**src/rtl/approx_mul_if.sv**
```systemverilog
// Operand/product handshake bundle for approx_mul_pipe.
// master = operand producer + product consumer, slave = the multiplier pipeline.
`timescale 1ns/1ps
interface approx_mul_if #(
   parameter int WIDTH = 8,
   parameter int CNT_W = 16
);
   logic                 in_valid;
   logic                 in_ready;
   logic [WIDTH-1:0]     x;
   logic [WIDTH-1:0]     y;
   logic                 exact;
   logic                 out_valid;
   logic                 out_ready;
   logic [2*WIDTH-1:0]   p;
   logic                 p_exact_flag;
   logic [CNT_W-1:0]     txn_count;

   modport master (
      output in_valid, x, y, exact, out_ready,
      input  in_ready, out_valid, p, p_exact_flag, txn_count
   );

   modport slave (
      input  in_valid, x, y, exact, out_ready,
      output in_ready, out_valid, p, p_exact_flag, txn_count
   );
endinterface

```
**src/rtl/approx_mul_pipe.sv**
```systemverilog
// Pipelined unsigned WIDTH x WIDTH multiplier whose low product columns may
// OR-combine adjacent partial-product rows instead of adding them exactly.
`timescale 1ns/1ps
module approx_mul_pipe #(
   parameter int WIDTH       = 8,
   parameter int APPROX_COLS = 4,
   parameter int CNT_W       = 16
) (
   input logic        clk,
   input logic        rst_n,
   approx_mul_if.slave bus
);
   localparam int PAIRS    = WIDTH / 2;
   localparam int LO_PAIRS = WIDTH / 4;
   localparam int RW       = WIDTH + 2;
   localparam int PW       = 2 * WIDTH;

   // Relative bit positions of pair k where both rows overlap and the absolute column is approximated.
   function automatic logic [RW-1:0] approx_mask(input int k);
      logic [RW-1:0] m;
      m = '0;
      for (int r = 1; r < WIDTH; r++) begin
         if ((2 * k + r) < APPROX_COLS) begin
            m[r] = 1'b1;
         end
      end
      return m;
   endfunction

   function automatic logic [RW-1:0] pair_sum(input logic [WIDTH-1:0] xv, input logic [1:0] yb,
                                              input logic approx, input logic [RW-1:0] m);
      logic [RW-1:0] a;
      logic [RW-1:0] b;
      logic [RW-1:0] mm;
      a  = {2'b00, xv & {WIDTH{yb[0]}}};
      b  = {1'b0, xv & {WIDTH{yb[1]}}, 1'b0};
      mm = approx ? m : {RW{1'b0}};
      return ((a & ~mm) + (b & ~mm)) + ((a | b) & mm);
   endfunction

   logic                adv_s;
   logic                in_xfer_s;
   logic                v0_r, v1_r, v2_r, out_valid_r;
   logic [WIDTH-1:0]    x_r, y_r;
   logic                exact0_r, exact1_r, exact2_r, flag_r;
   logic [RW-1:0]       rows_s [PAIRS];
   logic [RW-1:0]       row_r  [PAIRS];
   logic [PW-1:0]       lo_s, hi_s, sum_lo_r, sum_hi_r, p_r;
   logic [CNT_W-1:0]    cnt_r;

   assign adv_s     = !out_valid_r || bus.out_ready;
   assign in_xfer_s = bus.in_valid && adv_s;

   // Pair-row formation from the registered operands.
   always_comb begin
      for (int k = 0; k < PAIRS; k++) begin
         rows_s[k] = pair_sum(x_r, y_r[2*k +: 2], !exact0_r, approx_mask(k));
      end
   end

   // Split the weighted rows into a low-pair and a high-pair partial sum.
   always_comb begin
      lo_s = '0;
      hi_s = '0;
      for (int k = 0; k < PAIRS; k++) begin
         if (k < LO_PAIRS) begin
            lo_s = lo_s + (PW'(row_r[k]) << (2 * k));
         end else begin
            hi_s = hi_s + (PW'(row_r[k]) << (2 * k));
         end
      end
   end

   // Pipeline registers; everything holds while the output is stalled.
   always_ff @(posedge clk) begin
      if (!rst_n) begin
         v0_r        <= 1'b0;
         v1_r        <= 1'b0;
         v2_r        <= 1'b0;
         out_valid_r <= 1'b0;
         x_r         <= '0;
         y_r         <= '0;
         exact0_r    <= 1'b0;
         exact1_r    <= 1'b0;
         exact2_r    <= 1'b0;
         flag_r      <= 1'b0;
         for (int k = 0; k < PAIRS; k++) begin
            row_r[k] <= '0;
         end
         sum_lo_r    <= '0;
         sum_hi_r    <= '0;
         p_r         <= '0;
      end else if (adv_s) begin
         v0_r        <= bus.in_valid;
         v1_r        <= v0_r;
         v2_r        <= v1_r;
         out_valid_r <= v2_r;
         if (bus.in_valid) begin
            x_r      <= bus.x;
            y_r      <= bus.y;
            exact0_r <= bus.exact;
         end
         if (v0_r) begin
            for (int k = 0; k < PAIRS; k++) begin
               row_r[k] <= rows_s[k];
            end
            exact1_r <= exact0_r;
         end
         if (v1_r) begin
            sum_lo_r <= lo_s;
            sum_hi_r <= hi_s;
            exact2_r <= exact1_r;
         end
         // p keeps its last product across bubbles.
         if (v2_r) begin
            p_r    <= sum_lo_r + sum_hi_r;
            flag_r <= exact2_r;
         end
      end
   end

   // Saturating count of accepted transactions.
   always_ff @(posedge clk) begin
      if (!rst_n) begin
         cnt_r <= '0;
      end else if (in_xfer_s && (cnt_r != {CNT_W{1'b1}})) begin
         cnt_r <= cnt_r + {{(CNT_W-1){1'b0}}, 1'b1};
      end
   end

   assign bus.in_ready     = adv_s;
   assign bus.out_valid    = out_valid_r;
   assign bus.p            = p_r;
   assign bus.p_exact_flag = flag_r;
   assign bus.txn_count    = cnt_r;
endmodule
```
**src/flat_wrapper.sv**
```systemverilog
// flat-port wrapper written by rule: the top's interface ports become plain ports
module approx_mul_pipe_flat 
#(
   parameter int WIDTH       = 8,
   parameter int APPROX_COLS = 4,
   parameter int CNT_W       = 16
)
  (clk, rst_n, bus_in_valid, bus_x, bus_y, bus_exact, bus_out_ready, bus_in_ready, bus_out_valid, bus_p, bus_p_exact_flag, bus_txn_count);
  approx_mul_if #(.WIDTH(WIDTH), .CNT_W(CNT_W)) bus_i ();
  input logic clk;
  input logic rst_n;
  input wire logic [$bits(bus_i.in_valid)-1:0] bus_in_valid;
  input wire logic [$bits(bus_i.x)-1:0] bus_x;
  input wire logic [$bits(bus_i.y)-1:0] bus_y;
  input wire logic [$bits(bus_i.exact)-1:0] bus_exact;
  input wire logic [$bits(bus_i.out_ready)-1:0] bus_out_ready;
  output wire logic [$bits(bus_i.in_ready)-1:0] bus_in_ready;
  output wire logic [$bits(bus_i.out_valid)-1:0] bus_out_valid;
  output wire logic [$bits(bus_i.p)-1:0] bus_p;
  output wire logic [$bits(bus_i.p_exact_flag)-1:0] bus_p_exact_flag;
  output wire logic [$bits(bus_i.txn_count)-1:0] bus_txn_count;
  assign bus_i.in_valid = bus_in_valid;
  assign bus_i.x = bus_x;
  assign bus_i.y = bus_y;
  assign bus_i.exact = bus_exact;
  assign bus_i.out_ready = bus_out_ready;
  assign bus_in_ready = bus_i.in_ready;
  assign bus_out_valid = bus_i.out_valid;
  assign bus_p = bus_i.p;
  assign bus_p_exact_flag = bus_i.p_exact_flag;
  assign bus_txn_count = bus_i.txn_count;
  approx_mul_pipe #(.WIDTH(WIDTH), .APPROX_COLS(APPROX_COLS), .CNT_W(CNT_W)) u_core (.clk(clk), .rst_n(rst_n), .bus(bus_i));
endmodule
```
**config.mk**
```make
export PLATFORM = asap7
export DESIGN_NAME = approx_mul_pipe_flat
export DESIGN_NICKNAME = d
export VERILOG_FILES = /design/src/rtl/approx_mul_if.sv /design/src/rtl/approx_mul_pipe.sv /design/src/flat_wrapper.sv
export SDC_FILE = /design/constraint.sdc
export NUM_CORES = 1
export LEC_CHECK = 0
export BUFFER_PORTS_ARGS = -buffer_cell BUFx2_ASAP7_75t_R
export CORE_MARGIN = 0.5
export CORE_UTILIZATION = 59
export CORNER = TC
export CTS_CLUSTER_SIZE = 14
export DETAILED_ROUTE_END_ITERATION = 12
export PLACE_DENSITY = 0.8
export SKIP_CTS_REPAIR_TIMING = 1
export SYNTH_ARGS = -nofsm -noshare
export SYNTH_HDL_FRONTEND = slang
export SYNTH_SLANG_ARGS = --single-unit
export TNS_END_PERCENT = 1
```
**constraint.sdc**
```tcl
# times in ps, capacitances in fF
create_clock -name clk -period 560 [get_ports clk]
set_input_delay 112 -clock clk [delete_from_list [all_inputs] [get_ports clk]]
set_output_delay 112 -clock clk [all_outputs]
set_load 1 [all_outputs]
```
Yosys cells after proc, flatten, opt, wreduce, memory -nomap -nowiden
Memory sizes are Yosys's and may differ from the RTL's.
Cells that the tools add are included.

cells by class
  mux-type cells = 11
  bitwise gates (word level) = 22
  equal/unequal tests = 1
  add/sub/neg operators = 10
  reductions and logical operators = 8

operators by type and width
  operator                                        number
  AND 8 bit                                       8
  adder 10 bit                                    4
  2-to-1 mux 10 bit                               4
  adder 8 x 9 -> 10 bit                           2
  AND 10 bit                                      2
  AND 8 x 10 -> 10 bit                            2
  AND 9 x 10 -> 10 bit                            2
  inverter 10 bit                                 2
  OR 8 x 9 -> 9 bit                               2
  adder 14 x 16 -> 16 bit                         1
  adder 16 x 1 -> 16 bit (second input constant)  1
  adder 16 bit                                    1
  inequality test 16 bit (second input constant)  1
  adder 10 x 12 -> 13 bit                         1
  AND reduction 2 bit                             4
  2-to-1 mux 1 bit                                5
  2-to-1 mux 4 bit                                1
  OR 1 bit                                        4
  logical AND 1 bit                               2
  2-to-1 mux 2 bit                                1
  logical NOT 1 bit                               1
  logical OR 1 bit                                1

storage, ports and cells
  input bits = 21
  logic and storage cells = 67
  bits in registers = 88
  memory bits (writable) = 40
  memories = 1

memory list
  name          words  width  read ports  clocked after Yosys merged registers in  write ports  RTL line               text
  u_core.row_r  4      10     4           0                                        4            approx_mul_pipe.sv:47  logic [RW-1:0] row_r [PAIRS];

Depth between registers and ports, before layout
Gate-level depths: netlist of run 1.

  word-level depth = 6
  mapped depth = 12
  mapped depth without buffers = 11

Worst setup path after synthesis of run 1
OpenSTA, ideal clock, no wires.

  path kind = reg2reg
  start = reg u_core.sum_lo_r[4]
  end = reg u_core.p_r[13] (netlist: u_core.bus.p[13])
  data required time = 541.2 ps
  setup slack = 179.2 ps
  setup time = 18.8 ps
  data arrival time = 362.0 ps
  cell stages (with the launch flop) = 12
  period minus slack after synthesis = 380.8 ps
  cells stage by stage = DFFHQNx1 -> NOR2x1 -> FAx1 -> INVx1 -> FAx1 -> MAJx2 -> OA221x2 -> OR3x1 -> MAJx2 -> MAJx2 -> XOR2x2 -> OA21x2

on the way
  longest elaborated chain between the ends = 1

RTL lines
  element                   RTL line                text
  start: declaration        approx_mul_pipe.sv:48   logic [PW-1:0] lo_s, hi_s, sum_lo_r, sum_hi_r, p_r;
  start signal: assignment  approx_mul_pipe.sv:110  sum_lo_r <= lo_s;
  adder 16 bit              approx_mul_pipe.sv:116  p_r <= sum_lo_r + sum_hi_r;
  end signal: assignment    approx_mul_pipe.sv:116
  end: declaration          approx_mul_pipe.sv:48

No other way between the ends.
A chain may end at the register's enable or synchronous reset.

==> metrics.txt, run 1 <==
Synth warnings 1; WL/cell 1.93 um; status complete, no violations; RSZ-0062 raised after global routing no; number of diodes 0; CTS Buf Count 17; largest net degree at the start of global routing 79; Crit Path Max Fanout 14; Final WS setup 149 ps; GRT overflow 0; share of layout cells above drive strength 1 39.1%; Avg Synthesized Cell Area 0.130 um2; logic gate share of total power 10.2%; DR vias/cell 7.68; final period utilization 73.4%; fin util 65.7%; # IOs 56; Switching Share 24.5%; Worst path max stage delay 102 ps; cell internal pwr 0.000534 W; Slew @ Worst Pin 196 ps; power share of the clock group 48.8%; All-Layer GR Usage 10.9%; Synth Cell Area 108 um2; Worst Path Required 621 ps; Root Buffer Master BUFx4; final hold viol count 0; Fmax 2.43 GHz; Iteration-0 DRC Markers 182; Lkg Pwr 111 nW; first-pass GRT wire length 3060 um; Antenna Violating Nets Remaining 0; Max-cap violations 0; crit path DAT 472 ps; # DRC 0; CTS clk-pin slew, worst paths 15 ps; Synth top area share 32.7%; FFs w/ async S/R, synth 0%; CTS tree done; port bufs 55; clock skew 5.53 ps; DIE WIDTH 14.5 um; list of most frequent post-synthesis cells DFFHQNx1, INVx1, BUFx2, OA211x2, XNOR2x2; CTS max path bufs 2; pre-CTS WS 134 ps; FF+latch count, synth 121; via count 7315; Initial Utilization 60.6%; Flop pwr share 41.1%; Synth cell types 42; net switching power 0.000173 W; most used cell, CP OA21x2; Rows 49; register area share after synthesis 32.7%; Crit. End Element flop; vias in the first global route 6647; setup TNS 0 ps; Reg2Reg Setup Slack 149 ps; PD cells 6050 nW/um2; fin crit period 411 ps; Sinks on Clock Net 121; Pins Over Slew Limit 0; CP Cell Sequence OA21x2 -> OA22x2 -> OR3x1 -> INVx1 -> FAx1 -> AO21x1 -> AO21x1 -> OA21x2 -> OA21x2 -> XNOR2x2 -> OAI22x1; Area Growth Syn to Fin 8.43%; worst-skew pair later-pin latency 83 ps; number of cells produced by synthesis 827; Worst slew margin 38.9%; Nets 874; Overall Power 0.000707 W; Primary FF master, synth DFFHQNx1; peak supply drop 2.24 mV; dpl hpwl 1330 um; CP max stage cell DFFHQNx1; most frequent cell after synthesis DFFHQNx1; syn_nets 859; final setup vio count 0; core area 178 um2; HP Class reg -> reg; Setup crit start kind flop; cell taking the most area after synthesis DFFHQNx1; Final Wtd Congestion 0.544; crit path kind reg -> reg; H-tree Lvls 4; dominant cells by area after synthesis DFFHQNx1, XNOR2x2, OA211x2, NAND2x1, BUFx2; DIE AREA 211 um2; total wire length 1840 um; die height 14.5 um; first-pass iteration count of the detailed router 4
[worst paths after layout]
check                                         from                  to  depth (start not counted)
worst max-delay path                 u_core.x_r[0]  u_core.row_r[2][7]                         11
worst min-delay path            u_core.row_r[3][9]  u_core.row_r[3][9]                          1
worst max register to register       u_core.x_r[0]  u_core.row_r[2][7]                         11
worst min register to register  u_core.row_r[3][9]  u_core.row_r[3][9]                          1
[metrics by stage]
step           hold slack, ps  instances  cell area (um2)
3_5_place_dp             56.4        921              110
6_report                 56.3        953              117
2_1_floorplan            50.9        827              108
4_1_cts                  56.4        953              117
5_1_grt                  55.4        953              117
3_3_place_gp             54.3        921              110
[final cells by class]
cell class	count	area [um2]
clock buffers	25	5.85
clock inverters	7	0.685
fillers	862	61.1
inverters	85	3.73
multi-input cells	553	63.6
flip-flops and latches	121	35.3
well taps	98	2.86
repair buffers	64	4.80
[critical path, delay by kind of cell, from the launching register on]
kind,cells,cell delay [ps]
compound gates,7,174
buf+inv,1,11
flops,1,102
fa+ha+maj,1,44
simple gates,1,17
xor+xnor,1,35
[power by group through the flow]
| stage | logic, W | registers [W] | clock network (W) |
|---|---|---|---|
| 6_report | 0.0000718 | 0.000290 | 0.000345 |
| 5_1_grt | 0.0000751 | 0.000291 | 0.000355 |
| 4_1_cts | 0.0000717 | 0.000290 | 0.000346 |
| 3_5_place_dp | 0.0000715 | 0.000298 | 0 |
| 3_3_place_gp | 0.0000705 | 0.000297 | 0 |
| 2_1_floorplan | 0.0000780 | 0.000284 | 0 |
[cells in the final DEF (no fill, tap or decap), types with 26 or more instances in the layout]
master / n
DFFHQNx1: 121
INVx1: 84
OA211x2: 62
XNOR2x2: 56
NAND2x1: 55
BUFx2: 55
AO21x1: 40
NOR2x1: 39
OR3x1: 33
OR4x1: 32
OAI22x1: 31
OR2x2: 26
[per-layer routing]
metal	global-route usage, %	vias up	wire length (um)
M7	0	-	0
M6	0	0	0
M5	2.45	0	33
M4	2.61	39	136
M3	22.0	389	926
M2	25.9	4001	741
M1	-	2886	-
[cell families after synthesis]
family	synth area share (%)
AO/OA/AOI/OAI	24.3
XOR/XNOR	10.5
adder cells (fa/ha/maj)	4.52
buffers and inverters	8.20
flip-flops	32.7
AND/OR/NAND/NOR	19.8
[sequential cells by signal, indices dropped and copies added, names as in the netlist]
name / flops
u_core.sum_hi_r: 12
u_core.exact1_r: 1
u_core.v0_r: 1
u_core.exact2_r: 1
u_core.bus.out_valid: 1
u_core.bus.txn_count: 16
u_core.v2_r: 1
u_core.x_r: 8
u_core.y_r: 8
u_core.sum_lo_r: 13
u_core.v1_r: 1
u_core.bus.p_exact_flag: 1
u_core.exact0_r: 1
u_core.row_r: 40
u_core.bus.p: 16
(Power assumes the default switching activity.)
==> run 2: changes to the inputs <==
clock period = 430 ps   (was 560 ps; I/O delays follow)
==> run 2 against run 1 <==
Net effect:
- die area is the same
- setup slack worse by 120 ps
- non-clock buffer count up 13
- cell area increased by 0.41%
- global-route usage is 0.24 points higher
- critical path type unchanged
==> metrics.txt, run 2 (synthesis results as in run 1) <==
WL/cell 1.93 um; Setup crit start kind flop; crit path kind reg -> reg; Sinks on Clock Net 121; RSZ-0062 raised after global routing no; via count 7376; CTS tree done; dpl hpwl 1390 um; port bufs 55; # DRC 0; die height 14.5 um; Root Buffer Master BUFx4; first-pass iteration count of the detailed router 4; Worst slew margin 48.2%; Worst Path Required 505 ps; WHS Endpoint u_core.x_r[7]; CTS max path bufs 2; worst hold path cell count 2; cell internal pwr 0.000658 W; reg2reg start u_core.row_r[2][3]; DIE WIDTH 14.5 um; GRT overflow 0; CP max stage cell DFFHQNx1; Slew @ Worst Pin 166 ps; worst reg2reg endpoint u_core.sum_hi_r[15]; worst-skew pair later-pin latency 83 ps; PD cells 7470 nW/um2; Lkg Pwr 112 nW; first-pass GRT wire length 3110 um; Area Growth Syn to Fin 8.88%; Initial Utilization 60.6%; peak supply drop 3.02 mV; vias in the first global route 6788; CTS clk-pin slew, worst paths 14 ps; Flop pwr share 42.2%; Nets 887; # IOs 56; Crit. End Element flop; most flop-heavy register u_core.row_r; number of diodes 0; Crit Path Max Fanout 4; Worst path max stage delay 67 ps; setup TNS 0 ps; Rows 49; max FFs per register 40; Fmax 2.52 GHz; largest net degree at the start of global routing 78; final period utilization 92.2%; share of layout cells above drive strength 1 40.0%; Pins Over Slew Limit 0; final hold viol count 0; most common cell after layout, fill and taps aside DFFHQNx1; total wire length 1870 um; Switching Share 24.9%; HP Class in -> reg; Antenna Violating Nets Remaining 0; hold_sp bus_x[7]; CTS Buf Count 17; logic gate share of total power 12.1%; placed cell count 934; status complete, no violations; Reg2Reg Setup Slack 33 ps; number of fill cells 884; fin crit period 397 ps; Final Wtd Congestion 0.535; final setup vio count 0; DR vias/cell 7.64; final non-filler cell total 966; Max-cap violations 0; crit path DAT 471 ps; most used cell, CP MAJx2; Iteration-0 DRC Markers 217; net switching power 0.000219 W; power share of the clock group 45.8%; clock skew 5.18 ps; CP Cell Sequence OA22x2 -> OR2x2 -> MAJx2 -> FAx1 -> INVx1 -> MAJx2 -> MAJx2 -> MAJx2 -> MAJx2 -> AND4x1 -> OR4x1; most frequent cells in the layout DFFHQNx1, INVx1, OA211x2, BUFx2, XNOR2x2; DIE AREA 211 um2; All-Layer GR Usage 11.1%; H-tree Lvls 4; Worst Reg-to-Reg Cells 11; core area 178 um2
==> run 2: cell count changes in the layout (fill, tap and decap cells not counted) <==
cell	before	now
BUFx24	4	2
INVx3	1	3
BUFx6f	0	2
BUFx3	9	20
INVx5	6	3
BUFx4f	1	2
BUFx2	55	57
==> run 2: worst max-delay path by stage <==
stage / endpoint / from
after global placement: u_core.bus.p[13] / u_core.sum_lo_r[4]
after floorplan: u_core.bus.p[13] / u_core.sum_lo_r[4]
after detailed placement: u_core.bus.p[13] / u_core.sum_lo_r[4]
after CTS: u_core.sum_hi_r[15] / u_core.row_r[2][3]
after global routing: u_core.sum_hi_r[15] / u_core.row_r[2][3]
final: u_core.sum_hi_r[15] / u_core.row_r[2][3]
==> run 2: final cells by class <==
type	instances	area [um2]	area share (%)
flip-flops and latches	121	35.3	30.1
repair buffers	77	6.05	5.16
well taps	98	2.86	2.44
clock buffers	26	5.23	4.46
clock inverters	6	0.525	0.447
inverters	85	3.73	3.18
multi-input cells	553	63.6	54.2
==> run 2: critical path: cells and delay by family, from the launching register on <==
kind | cells | cell delay [ps]
DFF | 1 | 67
adders and majority gates | 6 | 182
and+or+nand+nor | 3 | 82
AOI/OAI and AO/OA | 1 | 39
buffers and inverters | 1 | 18
==> run 2: through the flow <==
step                      power (W)  instance area [um2]  setup slack [ps]  hold WS, ps  utilization [%]
after floorplan            0.000472                  108              49.2         50.9                -
after CTS                  0.000877                  117              34.3         34.0             65.9
after global routing       0.000894                  117              23.5         31.0             65.9
final                      0.000877                  117              33.4         35.7             65.9
after global placement     0.000483                  112              40.6         53.9             62.7
after detailed placement   0.000485                  112              37.0         54.6             62.7
==> run 2: power by group through the flow <==
stage	clock [W]	combinational, W	sequential, W
global placement	0	0.000104	0.000379
finish	0.000401	0.000106	0.000370
detailed placement	0	0.000105	0.000379
floorplan	0	0.000102	0.000370
CTS	0.000401	0.000106	0.000370
global route	0.000413	0.000111	0.000370
==> run 2: per-layer routing <==
layer	wire [um]	GRT usage [%]	up-vias
M7	0	0	-
M6	0	0	0
M5	23	1.81	0
M4	153	2.72	38
M3	974	23.4	398
M2	717	26.0	4028
M1	-	-	2912
==> run 3: changes to the inputs <==
ABC_AREA = 1   (was default)
==> run 3 against run 2 <==
Net effect:
- core utilization shrank 0.39 points
- critical path type unchanged
- synthesized cell count up 11%
- global-route usage down 0.76 points
- highest routed layer unchanged
==> metrics.txt, run 3 <==
final hold viol count 0; placed cell count 1044; worst reg2reg endpoint u_core.row_r[1][6]; Worst Path Required 499 ps; reg2reg start u_core.y_r[3]; most frequent cells in the layout INVx1, DFFHQNx1, NOR2x1, OA21x2, NAND2x1; number of diodes 0; crit path kind reg -> reg; status complete, no violations; largest net degree at the start of global routing 42; Crit Path Max Fanout 10; Final Wtd Congestion 0.555; Overall Power 0.000834 W; most frequent cell after synthesis INVx1; number of cells produced by synthesis 914; port bufs 55; share of layout cells above drive strength 1 31.9%; Root Buffer Master BUFx4; PD cells 6710 nW/um2; FF+latch count, synth 121; CTS tree done; Lkg Pwr 114 nW; syn_nets 946; first-pass iteration count of the detailed router 3; All-Layer GR Usage 10.4%; crit path DAT 424 ps; CTS clk-pin slew, worst paths 17 ps; max FFs per register 40; fin crit period 355 ps; Avg Synthesized Cell Area 0.124 um2; HP Class in -> reg; total wire length 1790 um; Slew @ Worst Pin 205 ps; CP Cell Sequence NOR2x1 -> INVx1 -> NOR3x1 -> NOR2x1 -> NOR3x1 -> NOR2x1 -> FAx1 -> XOR2x2 -> AO22x1; die height 14.9 um; Sinks on Clock Net 121; CTS Buf Count 17; crit path to u_core.row_r[1][6]; list of most frequent post-synthesis cells INVx1, DFFHQNx1, NOR2x1, OA21x2, NAND2x1; Reg2Reg Setup Slack 75 ps; RSZ-0062 raised after global routing no; DRT M2 WL 744 um; register area share after synthesis 31.2%; dpl hpwl 1410 um; most common cell after layout, fill and taps aside INVx1; crit path launch u_core.y_r[3]; Antenna Violating Nets Remaining 0; vias in the first global route 6769; final period utilization 82.6%; Area Growth Syn to Fin 9.81%; Rows 51; # IOs 56; WL M3 888 um; # DRC 0; final non-filler cell total 1076; WL/cell 1.67 um; CP max stage cell DFFHQNx1; Primary FF master, synth DFFHQNx1; cell taking the most area after synthesis DFFHQNx1; core area 190 um2; Initial Utilization 59.7%; Synth Cell Area 113 um2; GRT overflow 0; Worst slew margin 36.1%; worst hold margin 23.4 ps; Fmax 2.82 GHz; final setup vio count 0; Synth cell types 35; Synth top area share 31.2%; setup TNS 0 ps; DR vias/cell 6.80; first-pass GRT wire length 3050 um; H-tree Lvls 4; Nets 993; M4 wire len 122 um; Worst Reg-to-Reg Cells 9; DIE WIDTH 14.9 um; most flop-heavy register u_core.row_r; Pins Over Slew Limit 0; worst-skew pair later-pin latency 84 ps; FFs w/ async S/R, synth 0%; peak supply drop 2.74 mV; dominant cells by area after synthesis DFFHQNx1, NOR2x1, XOR2x2, OA21x2, AOI21x1; most used cell, CP NOR2x1; Synth warnings 1; CTS max path bufs 2; Max-cap violations 0; via count 7315; Crit. End Element flop; DIE AREA 221 um2; Setup crit start kind flop; Iteration-0 DRC Markers 144; clock skew 6.37 ps; Worst path max stage delay 93 ps
## run 3: layout make-up
type,count,area (um2)
clock buffer,17,3.37
clock inverter,15,3.09
fill,1018,65.3
inverter,135,6.04
multi-input combinational,620,68.6
sequential,121,35.3
tap,102,2.97
timing repair buffer,66,4.97
## run 3: metrics by stage
| step | worst slack (ps) | utilization (%) | instance area, um2 |
|---|---|---|---|
| 2_1_floorplan | 116 | - | 113 |
| 3_3_place_gp | 82.0 | 62.1 | 118 |
| 5_1_grt | 61.6 | 65.6 | 124 |
| 6_report | 74.8 | 65.6 | 124 |
| 4_1_cts | 75.6 | 65.6 | 124 |
| 3_5_place_dp | 78.3 | 62.1 | 118 |
## run 3: per-layer routing
metal | track usage (%) | part of all wire [%]
M2 | 25.1 | 41
M3 | 20.5 | 50
M4 | 2.37 | 6.8
M5 | 2.60 | 2.1
M6 | 0 | 0
M7 | 0 | 0
## run 3: power by group
group	internal (W)	switching (W)	total [W]	leakage (nW)
Sequential	0.000351	0.0000186	0.000370	26.8
Clock	0.000185	0.000170	0.000356	7.05
Combinational	0.0000496	0.0000589	0.000109	80.1
Total	0.000586	0.000248	0.000834	114
## run 3: worst min-delay path by stage
stage                             from                 end  cells past startpoint
finish                        bus_x[7]       u_core.x_r[7]                      3
detailed placement  u_core.sum_lo_r[0]  u_core.sum_lo_r[0]                      1
global placement    u_core.row_r[2][0]  u_core.row_r[2][0]                      1
CTS                           bus_x[7]       u_core.x_r[7]                      3
floorplan              u_core.exact1_r     u_core.exact1_r                      1
global route                  bus_x[4]       u_core.x_r[4]                      2
## run 3: worst max-delay path, delay by kind of cell (launching register included)
kind                     cells  cell delay [ps]
AO/OA/AOI/OAI                1               21
flip-flops                   1               93
adder cells (fa/ha/maj)      1               25
AND/OR/NAND/NOR              5              136
buffers and inverters        1               26
XOR/XNOR                     1               38
## run 3: kinds of logic after synthesis
group                      share of synthesized area (%)
DFF                                                 31.2
buffers and inverters                               8.24
and+or+nand+nor                                     21.5
xor gates and xnor gates                            9.94
AOI/OAI and AO/OA                                   26.9
adders and majority gates                           2.22
